## src/rtl/mem2wb_pipe_stage.sv

```systemverilog
// mem2wb_pipe_stage: MEM->WB pipeline register with valid/ready flow control.
// Holds one entry in the main register and, when SKID_EN is set, one more in a
// skid register so that in_ready can come straight from a flop. Flush drops all
// held entries and turns the output into a bubble. A saturating counter records
// how many cycles write-back stalled while an entry was waiting.
module mem2wb_pipe_stage #(
  parameter int          PAYLOAD_W = 96,
  parameter logic [31:0] PC_RESET  = 32'h0000_3000,
  parameter bit          SKID_EN   = 1'b1,
  parameter int          CNT_W     = 16
) (
  input  logic                 clk,
  input  logic                 reset,
  input  logic                 flush,
  input  logic                 in_valid,
  output logic                 in_ready,
  input  logic [31:0]          instr_i,
  input  logic [31:0]          pc_i,
  input  logic [PAYLOAD_W-1:0] payload_i,
  input  logic                 regwrite_i,
  output logic                 out_valid,
  input  logic                 out_ready,
  output logic [31:0]          instr_o,
  output logic [31:0]          pc_o,
  output logic [PAYLOAD_W-1:0] payload_o,
  output logic                 regwrite_o,
  output logic [CNT_W-1:0]     stall_cnt
);

  typedef enum logic [1:0] {
    ST_EMPTY = 2'd0,
    ST_FULL  = 2'd1,
    ST_SKID  = 2'd2
  } state_t;

  localparam logic [CNT_W-1:0] CNT_ONE = {{(CNT_W-1){1'b0}}, 1'b1};

  state_t                 state;
  logic                   out_valid_q;
  logic                   in_ready_q;
  logic [31:0]            instr_q;
  logic [31:0]            pc_q;
  logic [PAYLOAD_W-1:0]   payload_q;
  logic                   regwrite_q;
  logic [31:0]            skid_instr;
  logic [31:0]            skid_pc;
  logic [PAYLOAD_W-1:0]   skid_payload;
  logic                   skid_regwrite;
  logic [CNT_W-1:0]       stall_q;

  // With a skid buffer in_ready is a flop; without one it looks through to out_ready.
  always_comb begin
    in_ready = 1'b0;
    if (SKID_EN) begin
      in_ready = in_ready_q;
    end else begin
      in_ready = !out_valid_q || out_ready;
    end
  end

  assign out_valid  = out_valid_q;
  assign instr_o    = instr_q;
  assign pc_o       = pc_q;
  assign payload_o  = payload_q;
  assign regwrite_o = regwrite_q;
  assign stall_cnt  = stall_q;

  // Entry FSM: every output is a register; instr/regwrite are zeroed whenever the stage empties.
  always_ff @(posedge clk) begin
    if (reset) begin
      state         <= ST_EMPTY;
      out_valid_q   <= 1'b0;
      in_ready_q    <= 1'b1;
      instr_q       <= '0;
      pc_q          <= PC_RESET;
      payload_q     <= '0;
      regwrite_q    <= 1'b0;
      skid_instr    <= '0;
      skid_pc       <= '0;
      skid_payload  <= '0;
      skid_regwrite <= 1'b0;
    end else if (flush) begin
      // pc and payload keep their last values; only the fields that matter to write-back are cleared
      state       <= ST_EMPTY;
      out_valid_q <= 1'b0;
      in_ready_q  <= 1'b1;
      instr_q     <= '0;
      regwrite_q  <= 1'b0;
    end else begin
      unique case (state)
        ST_EMPTY: begin
          if (in_valid) begin
            state       <= ST_FULL;
            out_valid_q <= 1'b1;
            instr_q     <= instr_i;
            pc_q        <= pc_i;
            payload_q   <= payload_i;
            regwrite_q  <= regwrite_i;
          end
        end
        ST_FULL: begin
          if (in_valid && out_ready) begin
            instr_q    <= instr_i;
            pc_q       <= pc_i;
            payload_q  <= payload_i;
            regwrite_q <= regwrite_i;
          end else if (in_valid && !out_ready) begin
            if (SKID_EN) begin
              state         <= ST_SKID;
              in_ready_q    <= 1'b0;
              skid_instr    <= instr_i;
              skid_pc       <= pc_i;
              skid_payload  <= payload_i;
              skid_regwrite <= regwrite_i;
            end
          end else if (out_ready) begin
            state       <= ST_EMPTY;
            out_valid_q <= 1'b0;
            instr_q     <= '0;
            regwrite_q  <= 1'b0;
          end
        end
        ST_SKID: begin
          if (out_ready) begin
            state      <= ST_FULL;
            in_ready_q <= 1'b1;
            instr_q    <= skid_instr;
            pc_q       <= skid_pc;
            payload_q  <= skid_payload;
            regwrite_q <= skid_regwrite;
          end
        end
        default: begin
          state       <= ST_EMPTY;
          out_valid_q <= 1'b0;
          in_ready_q  <= 1'b1;
          instr_q     <= '0;
          regwrite_q  <= 1'b0;
        end
      endcase
    end
  end

  // Stall counter: counts waiting cycles, sticks at all-ones, survives flush.
  always_ff @(posedge clk) begin
    if (reset) begin
      stall_q <= '0;
    end else if (!flush && out_valid_q && !out_ready && (stall_q != '1)) begin
      stall_q <= stall_q + CNT_ONE;
    end
  end

endmodule

```

## config.mk

```make
export PLATFORM = ihp-sg13g2
export DESIGN_NAME = mem2wb_pipe_stage
export DESIGN_NICKNAME = d
export VERILOG_FILES = /design/src/rtl/mem2wb_pipe_stage.sv
export SDC_FILE = /design/constraint.sdc
export NUM_CORES = 1
export LEC_CHECK = 0
export ABC_AREA = 1
export BUFFER_PORTS_ARGS = -buffer_cell sg13g2_buf_2
export CORE_ASPECT_RATIO = 0.6
export CORE_MARGIN = 17
export CORE_UTILIZATION = 50
export CTS_BUF_LIST = sg13g2_buf_8
export CTS_CLUSTER_SIZE = 4
export DETAILED_ROUTE_END_ITERATION = 8
export GPL_ROUTABILITY_DRIVEN = 0
export PLACE_DENSITY_LB_ADDON = 0.3
export SYNTH_ARGS = -nofsm -noshare
export SYNTH_HDL_FRONTEND = slang
export SYNTH_SLANG_ARGS = --single-unit
```

## constraint.sdc

```tcl
create_clock -name clk -period 2.2 [get_ports clk]
set_input_delay 0.22 -clock clk [delete_from_list [all_inputs] [get_ports clk]]
set_output_delay 0.22 -clock clk [all_outputs]
set_load 0.03 [all_outputs]
```

# Word-level counts from Yosys, hierarchy flattened
# Cells that the tools add are included.
# totals
regBits	342
in_bits	166
word_cells	79
# op_classes
addsub	1
eq_ne	13
n_mux	33
n_bitwise	4
reduce_logical	16
# ops
cell	n
96-bit two-way mux	3
96-bit one-hot mux with 3 select lines	1
32-bit two-way mux	8
32-bit one-hot mux with 3 select lines	2
16-bit by 1-bit adder with 16-bit output (second input constant)	1
16-bit inequality test (second input constant)	1
4-bit AND reduction	4
2-bit inequality test (second input constant)	7
1-bit two-way mux	10
2-bit two-way mux	5
5-bit AND reduction	2
3-bit inequality test (second input constant)	3
1-bit one-hot mux with 3 select lines	3
2-bit one-hot mux with 3 select lines	1
1-bit logical AND	5
1-bit NOT	4
3-bit nonzero test	1
2-bit by 1-bit == test with 1-bit output (second input constant)	1
2-bit == test (second input constant)	1
1-bit zero test	2
2-bit zero test	1
2-bit OR reduction	1

# Logic depth before layout (Yosys ltp)
# Gate-level depths: netlist of run 1.
# depth
depth_word	5
mapped_depth	14
mapped_depth_nobuf	11

# Least setup slack after synthesis of run 1
# OpenSTA, ideal clock, no wires.
# synth_timing
kind	register -> register
from	register stall_q[0] (netlist: stall_cnt[0])
to	register stall_q[6] (netlist: stall_cnt[6])
setup_time_ns	0.118
t_arrival_ns	1.560
path_slack_ns	0.522
path_stages_with_launch	13
path_cell_list	dfrbpq_1 nand2_2 nor3_2 nand4_1 nor3_2 nand3_1 nor3_2 nand3_1 buf_4 nand2_2 inv_8 nor2_2 nor2_2
# synth_between
elab_chain_cells	2
elab_cells_between_ends	3
cone_classes	add/sub: 1; eq/ne: 1; reduce/logical: 1
# synth_rtl
item	line	text
from (decl)	49	logic [CNT_W-1:0] stall_q;
from (signal assigned)	149	stall_q <= stall_q + CNT_ONE;
branches (longest 2 deep; another with 16-bit by 1-bit adder with 16-bit output)	--	
# Several ways; the timed one is not identified.
# A chain may end at the register's enable or synchronous reset.

# Worst setup path in the final report of run 1
# layout_timing
from	register stall_q[0] (netlist: stall_cnt[0])
to	register stall_q[5] (netlist: stall_cnt[5])
# Same word-level chain as after synthesis.

==> out/metrics.yaml, run 1 <==
status:
  status: "finished with violations"
  violations: "fanout limit"
power_and_ir_drop:
  power_density_nw_per_um2: 419.8
  pwr-share-seq_pct: 56.4
  clkPwrFrac_pct: 36.4
  power.internal_mw: 12.88
  switching_share_pct: 18.05
  power.switching_mw: 2.837
  power_mw: 15.72
  p_leak_nw: 1370
  combPwrFrac_pct: 7.3
  vdd_drop_max_uv: 10470
die:
  core-area_sq_um: 55830
  dieArea_sq_um: 74920
  ios: 345
  start_util_pct: 51.05
  die_h_um: 218.9
  std_cell_rows: 48
  fp.dieW_um: 342.2
  n_tap_cell: 0
synthesis:
  yosysWarnings: 1
  synth_ff_type: "dfrbpq_1"
  synth.most_common_cell: "a21oi_1"
  syn_inst: 1729
  synth_area_leaders: "dfrbpq_1 59%, a21oi_1 14%, o21ai_1 9.4%, nor2_1 3.8%, buf_1 3.5%"
  synth.avg_cell_area_sq_um: 16.48
  synth_commonest_cells: "452 x a21oi_1, 342 x dfrbpq_1, 296 x o21ai_1"
  synth_cell_types: 28
  ys_seq_area_share_pct: 58.79
  synth_top_area_share_pct: 58.79
  ys_ff_latch: 342
  synth_area_leader_cell: "dfrbpq_1"
  netlist_area_sq_um: 28500
detailed_routing:
  vias: 14470
  top_layer: "Metal4"
  ant_nets: 0
  wl_metal2_mm: 34.06
  wl_metal3_mm: 29.36
  routed_wl_mm: 64.89
  post_drt_via_cell_ratio: 5.519
  drc: 0
  wl_metal4_mm: 1.476
  firstDrtPassIters: 5
  drt_iter0_drc: 615
  wire_per_inst_um: 24.75
clock_network:
  cts_tree: "built"
  clock_path_buffers: 3
  hold_buffers: 0
  numCtsBuffers: 103
  clock_latency_ps: 350
  h-tree-depth: 4
  clk_pin_slew_worst_paths_ps: 30
  cts.sinks: 342
  cts-root-buf: "buf_8"
cells_and_area:
  drive_above_1_share_pct: 18.95
  layoutNonFillerInstCount: 2622
  fin_area_sq_um: 37450
  syn2layout_area_growth_pct: 31.40
  antenna_cells: 0
  fin_nets: 2779
  fillCellCount: 2737
hold_path:
  hold_depth: 2
  holdPathEnd: "stall_cnt[11]"
  hp-start: "reset"
  hold_class: "input pin to flop"
grt:
  grt-ovfl-total: 0
  antenna_found_initial: 0
  grt_max_degree: 17
  grt_pass1_wl_mm: 101.3
  first_global_vias: 15040
  grt.total_usage_pct: 11.17
timing:
  fin_crit_ps: 2022
  setup_viol: 0
  drv_slew: 0
  slew_headroom_pct: 86.92
  grt_setup_unrepaired: "false"
  max_freq_ghz: 0.4945
  clock_skew_ps: 10.41
  final_hold_viol_count: 0
  layout_setup_ws_ps: 177.8
  worstMarginPinSlew_ps: 328.1
  period_share_pct: 91.92
  setup-tns-final_ps: 0
  drv_fanout: 1
setup_path:
  ff2ff_setup_slack_ps: 180
  start_kind: "flop"
  r2r_end: "stall_cnt[5]"
  r2r.worst_path.cells: 12
  worstSetupPathType: "flop to flop"
  crit_fanout: 8
  crit_path_start: "stall_cnt[0]"
  critPathRequiredTime_ps: 2420
  crit_path_end_kind: "flop"
  arrival_ps: 2240
  reg2reg_from: "stall_cnt[0]"
placed_design:
  place_inst: 2507
  dp_worst_setup_slack_ps: 190.8
  placed_area_sq_um: 34760
  portBuffers: 344
  place_hpwl_mm: 51.85
job:
  drv_cap: 0
==> placed cells by master, fill, tap and decap left out, drive strengths merged <==
cell type / instances
nand4: 1
nor3: 37
and3: 1
a221oi: 33
dfrbpq: 342
buf: 702
and2: 1
inv: 183
nand2: 29
nor2: 163
xnor2: 10
nand3: 19
nor2b: 4
o21ai: 296
tiehi: 342
nand2b: 4
a21oi: 455
==> power groups by stage <==
| stage | sequential [mW] | combinational (mW) | clock [mW] |
|---|---|---|---|
| final | 8.86 | 1.14 | 5.72 |
| after global routing | 8.88 | 1.25 | 6.04 |
| after CTS | 8.86 | 1.12 | 5.75 |
| after detailed placement | 8.92 | 1.12 | 0 |
| after global placement | 8.92 | 1.10 | 0 |
| after floorplan | 9.09 | 0.439 | 0 |
==> registers in the layout, indices dropped and copies added, names as in the netlist <==
signal,cells
in_ready,1
instr_o,32
out_valid,1
payload_o,96
pc_o,32
regwrite_o,1
skid_instr,32
skid_payload,96
skid_pc,32
skid_regwrite,1
stall_cnt,16
state,2
==> timing repair <==
item	CTS	global route
gates resized for setup	0	1
setup buffers	0	1
setup endpoints to repair	0	4
==> how the worst max path moves through the flow <==
stage / endpoint / slack, ps
global placement: stall_cnt[9] / 350
detailed placement: stall_cnt[5] / 190
global route: stall_cnt[5] / 50
finish: stall_cnt[5] / 180
floorplan: stall_cnt[6] / 520
CTS: stall_cnt[5] / 120
==> logic make-up after synthesis <==
family / after synthesis / synth area share, %
AO/OA/AOI/OAI: 784 / 25.65
flip-flops: 342 / 58.79
buffers and inverters: 333 / 7.704
AND/OR/NAND/NOR: 259 / 7.322
XOR/XNOR: 10 / 0.5094
other: 1 / 0.02547
==> stage by stage <==
step	hold slack (ps)	utilization [%]
final	78.69	67.08
after global placement	276.5	62.27
after detailed placement	280.7	62.27
after global routing	42.72	67.08
after CTS	47.83	67.06
after floorplan	266.5	-
==> layer usage <==
metal,global-route usage [%],up-vias
Metal1,-,7610
Metal2,26.81,6568
Metal3,18.59,293
Metal4,0.1080,0
Metal5,0,-
==> critical path, stage by stage (launching register included) <==
cell and delay, ps:
dfrbpq_1 240, nand2_2 100, nor3_2 160, nand4_1 200
nor3_2 170, nand3_1 240, nor3_2 150, nand3_1 140
buf_1 150, buf_1 160, nand3_1 60, nand2_1 70
nor2_1 70
==> area by class of cell <==
| cell class | count | area [sq um] | share of cell area (%) |
|---|---|---|---|
| inverters | 182 | 1007 | 2.689 |
| repair buffers | 589 | 4990 | 13.32 |
| multi-input cells | 1053 | 9540 | 25.48 |
| clock inverters | 1 | 7.258 | 0.01938 |
| clock buffers | 113 | 2665 | 7.118 |
| flip-flops and latches | 342 | 16750 | 44.74 |
| tie cells | 342 | 2482 | 6.629 |
Power figures use the tool's default switching activity.
==> run 2: changes to the inputs <==
- CORE_UTILIZATION: 50 -> 56
==> run 2 against run 1 <==
Net effect:
- the flow still finishes with violations (fanout limit)
- final cell count is 0.31% lower
- maximum frequency shrank 1.5%
- sequential share of layout area rose by 0.074 points
- register-to-register slack got worse by 30 ps
- sequential power about the same
- hold slack worse by 3.3 ps
- clock skew rose by 2.2 ps
- die area down 9.4%
- first-iteration DRC count rose by 34%
- critical path type unchanged
- non-clock buffer count down 8
- sequential cell count unchanged
==> out/metrics.yaml, run 2 (synthesis gave the netlist of run 1 again) <==
clock_network:
  cts_setup_buffers: 0
  cts_tree: "built"
  h-tree-depth: 4
  hold_buffers: 0
  numCtsBuffers: 103
  cts.sinks: 342
  cts-root-buf: "buf_8"
  clock_latency_ps: 350
  clock_path_buffers: 3
  cts_resized: 0
  clk_pin_slew_worst_paths_ps: 30
timing:
  setup-tns-final_ps: 0
  clock_skew_ps: 12.59
  worstMarginPinSlew_ps: 341.9
  layout_setup_ws_ps: 146.3
  final_hold_viol_count: 0
  max_freq_ghz: 0.4869
  whs_ps: 75.40
  slew_headroom_pct: 86.37
  drv_fanout: 1
  setup_viol: 0
  period_share_pct: 93.35
  drv_slew: 0
  fin_crit_ps: 2054
cells_and_area:
  seqCellArea_sq_um: 16750
  fin_area_sq_um: 37380
  post-route-util_pct: 75.56
  layoutNonFillerInstCount: 2614
  layout_common_cells: "452 x a21oi_1, 363 x buf_2, 342 x dfrbpq_1, 342 x tiehi, 296 x o21ai_1"
  fillCellCount: 2120
  antenna_cells: 0
  layout_commonest_cell: "a21oi_1"
  syn2layout_area_growth_pct: 31.19
  multi_input_area_sq_um: 9540
  drive_above_1_share_pct: 19.36
  fin_nets: 2771
die:
  ios: 345
  core-area_sq_um: 49480
  fp.dieW_um: 325.2
  n_tap_cell: 0
  std_cell_rows: 45
  start_util_pct: 57.59
  die_h_um: 208.7
  dieArea_sq_um: 67890
grt:
  antenna_found_initial: 0
  metal3_usage_pct: 18.81
  use_metal4_pct: 0.08462
  grt_pass1_wl_mm: 100.3
  first_global_vias: 15030
  grt_use_metal2_pct: 32.12
  top_usage_layer: "Metal2"
  grt.total_usage_pct: 12.34
  grt-ovfl-total: 0
  grt_max_degree: 17
detailed_routing:
  wire_per_inst_um: 24.98
  firstDrtPassIters: 4
  routed_wl_mm: 65.31
  drc: 0
  ant_nets: 0
  post_drt_via_cell_ratio: 5.652
  vias: 14770
  drt_iter0_drc: 822
power_and_ir_drop:
  vdd_drop_max_uv: 7834
  power_mw: 15.72
  p_leak_nw: 1003
  power_density_nw_per_um2: 420.5
setup_path:
  r2r.worst_path.cells: 13
  slowest_stage: "dfrbpq_1"
  critPathMaxStageDelay_ps: 240
  worstPathCellList: "nand2_2, nor3_2, nand4_1, nor3_2, nand3_1, buf_4, nor3_2, nand3_1, buf_1, buf_1, nand3_1, nand2_1, nor2_2"
  crit_path_end_kind: "flop"
  crit_buf_inv: 3
  crit_fanout: 8
  reg2reg_from: "stall_cnt[0]"
  crit_path_start: "stall_cnt[0]"
  worstSetupPathType: "flop to flop"
  start_kind: "flop"
  crit_cells: 13
  cp_top_family: "simple AND/OR/NAND/NOR gates"
  arrival_ps: 2280
  critPathRequiredTime_ps: 2420
placed_design:
  place_hpwl_mm: 51.15
  dp_worst_setup_slack_ps: 208.8
  place_inst: 2499
  placed_area_sq_um: 34700
  portBuffers: 344
status:
  violations: "fanout limit"
  status: "finished with violations"
job:
  drv_cap: 0
hold_path:
  hold_class: "input pin to flop"
  hp-start: "reset"
  hold_depth: 2
run 2: cell count changes in the layout (fill, tap and decap cells not counted):
| cell | delta |
|---|---|
| buf_1 | -18 |
| buf_2 | +12 |
| buf_4 | -1 |
| buf_8 | -1 |
| inv_1 | +1 |
| inv_2 | -1 |
run 2: routing by layer:
layer	share of wire (%)	wire length, um
Metal2	54	35440
Metal3	42	27490
Metal4	3.6	2365
Metal5	0.012	8
run 2: area by class of cell:
| class | instances | share of cell area [%] |
|---|---|---|
| sequential | 342 | 44.82 |
| timing repair buffer | 581 | 13.19 |
| clock buffer | 113 | 7.130 |
| inverter | 182 | 2.689 |
| multi-input combinational | 1053 | 25.52 |
| clock inverter | 1 | 0.01941 |
| tie | 342 | 6.639 |
run 2: path summary, 6_finish.rpt:
kind	end	slack, ps
setup / recovery	stall_cnt[7]	150
hold / removal	stall_cnt[10]	80
setup reg to reg	stall_cnt[7]	150
hold reg to reg	skid_instr[12]	290
run 2: worst register-to-register path: cells and delay by family, from the launching register on:
kind / cells / stage delay [ps]
buffers and inverters: 3 / 440
flip-flops: 1 / 240
AND/OR/NAND/NOR: 10 / 1220
run 2: power by group:
part	total (mW)	switching (mW)	internal, mW
sequential	8.86	0.103	8.76
combinational	1.15	0.769	0.377
clock	5.71	1.97	3.75
==> run 3: changes to the inputs <==
- MAX_ROUTING_LAYER: unset -> Metal4
- SETUP_SLACK_MARGIN: unset -> 0.2
==> run 3 against run 2 <==
Net effect:
- routed wire length is 0.19% higher
- register-to-register slack improved by 120 ps
- largest power group unchanged
- core utilization grew 0.11 points
- sequential cell count stayed put
- the run still ends with fanout limit unresolved
- total power about the same
- clock skew hardly changed
- largest cell class unchanged
- combinational power hardly changed
- final cell count rose by 0.23%
- critical path type unchanged
- setup slack better by 120 ps
==> out/metrics.yaml, run 3 (synthesis gave the netlist of run 1 again) <==
timing:
  max_freq_ghz: 0.5184
  fin_crit_ps: 1929
  period_share_pct: 87.68
  setup_viol: 0
  whs_ps: 80.10
  drv_fanout: 1
  drv_slew: 0
  setup-tns-final_ps: 0
  final_hold_viol_count: 0
  slew_headroom_pct: 90.69
  grt_setup_unrepaired: "false"
  worstMarginPinSlew_ps: 233.5
  clock_skew_ps: 12.20
power_and_ir_drop:
  pwr-share-seq_pct: 56.4
  p_leak_nw: 1001
  switching_share_pct: 18.03
  vdd_drop_max_uv: 7864
  combPwrFrac_pct: 7.3
  power_density_nw_per_um2: 419.7
  clkPwrFrac_pct: 36.3
  power.switching_mw: 2.832
  power.internal_mw: 12.88
detailed_routing:
  wl_metal2_mm: 35.21
  ant_nets: 0
  routed_wl_mm: 65.44
  drc: 0
  post_drt_via_cell_ratio: 5.639
  drt_iter0_drc: 780
  wl_metal3_mm: 27.46
  wl_metal4_mm: 2.763
  vias: 14770
  wire_per_inst_um: 24.98
  firstDrtPassIters: 4
cells_and_area:
  antenna_cells: 0
  drive_above_1_share_pct: 19.47
  fin_nets: 2777
  syn2layout_area_growth_pct: 31.37
  layout_commonest_cell: "a21oi_1"
  layout_common_cells: "452 x a21oi_1, 365 x buf_2, 342 x dfrbpq_1, 342 x tiehi, 296 x o21ai_1"
clock_network:
  cts-root-buf: "buf_8"
  h-tree-depth: 4
  clk_pin_slew_worst_paths_ps: 20
  clock_latency_ps: 350
  cts.sinks: 342
  clock_path_buffers: 3
  hold_buffers: 0
  numCtsBuffers: 103
  cts_tree: "built"
grt:
  grt.total_usage_pct: 17.19
  antenna_found_initial: 0
  grt_max_degree: 17
  first_global_vias: 15140
  grt_pass1_wl_mm: 100.8
  grt-ovfl-total: 0
die:
  core-area_sq_um: 49480
  start_util_pct: 57.59
  dieArea_sq_um: 67890
  n_tap_cell: 0
  ios: 345
  fp.dieW_um: 325.2
  die_h_um: 208.7
  std_cell_rows: 45
job:
  drv_cap: 0
hold_path:
  hold_class: "input pin to flop"
  hp-start: "reset"
setup_path:
  start_kind: "flop"
  crit_fanout: 8
  worstSetupPathType: "flop to flop"
  arrival_ps: 2150
  reg2reg_from: "stall_cnt[0]"
  critPathRequiredTime_ps: 2420
  crit_path_start: "stall_cnt[0]"
  crit_path_end_kind: "flop"
placed_design:
  portBuffers: 344
  place_hpwl_mm: 51.15
status:
  status: "finished with violations"
  violations: "fanout limit"
-- run 3: worst max-delay path, cell delays in order (launching register included) --
cell	delay, ps
dfrbpq_1	240
nand2_2	110
nor3_2	150
nand4_1	170
nor3_2	170
nand3_1	140
buf_4	120
nor3_2	100
nand3_1	130
buf_2	140
buf_2	140
nand3_1	60
nand2_1	80
nor2_2	60
-- run 3: through the flow --
stage	utilization [%]	cells	total power, mW	worst slack [ps]	cell area, sq um
global route	75.66	2620	16.12	167.3	37440
finish	75.66	2620	15.71	271.0	37440
global placement	70.12	2499	10.00	349.8	34700
floorplan	-	2070	9.533	521.8	30970
detailed placement	70.12	2499	10.04	208.8	34700
CTS	75.54	2614	15.70	240.2	37380
-- run 3: power by group through the flow --
stage / Combinational (mW) / Sequential [mW] / Clock, mW
floorplan: 0.439 / 9.09 / 0
global placement: 1.09 / 8.92 / 0
detailed placement: 1.11 / 8.92 / 0
CTS: 1.13 / 8.86 / 5.72
global route: 1.25 / 8.87 / 6.00
finish: 1.14 / 8.86 / 5.71
-- run 3: final cells by class --
type / count / area, sq um
clock inverter: 1 / 7.258
timing repair buffer: 587 / 4977
tie: 342 / 2482
sequential: 342 / 16750
multi-input combinational: 1053 / 9544
clock buffer: 113 / 2665
fill: 2114 / 12040
inverter: 182 / 1007
-- run 3: final timing paths --
kind	endpoint	slack, ps	cells past startpoint
setup / recovery	stall_cnt[6]	270	13
setup reg to reg	stall_cnt[6]	270	13
hold / removal	stall_cnt[10]	80	2
hold reg to reg	skid_instr[12]	290	2
-- run 3: per-layer routing --
metal   vias up  part of all wire (%)  GRT usage, %
Metal1     7613                     -             -
Metal3      451                    42         18.80
Metal4        0                   4.2       0.08462
Metal2     6709                    54         32.16
Metal5        -                     0             -
-- run 3: what timing repair did --
action | in CTS | in global routing
resized for setup | 0 | 4
gates cloned | 0 | 0
setup buffers | 1 | 6
pin swaps | 2 | 4
endpoints found under the setup margin | 4 | 112
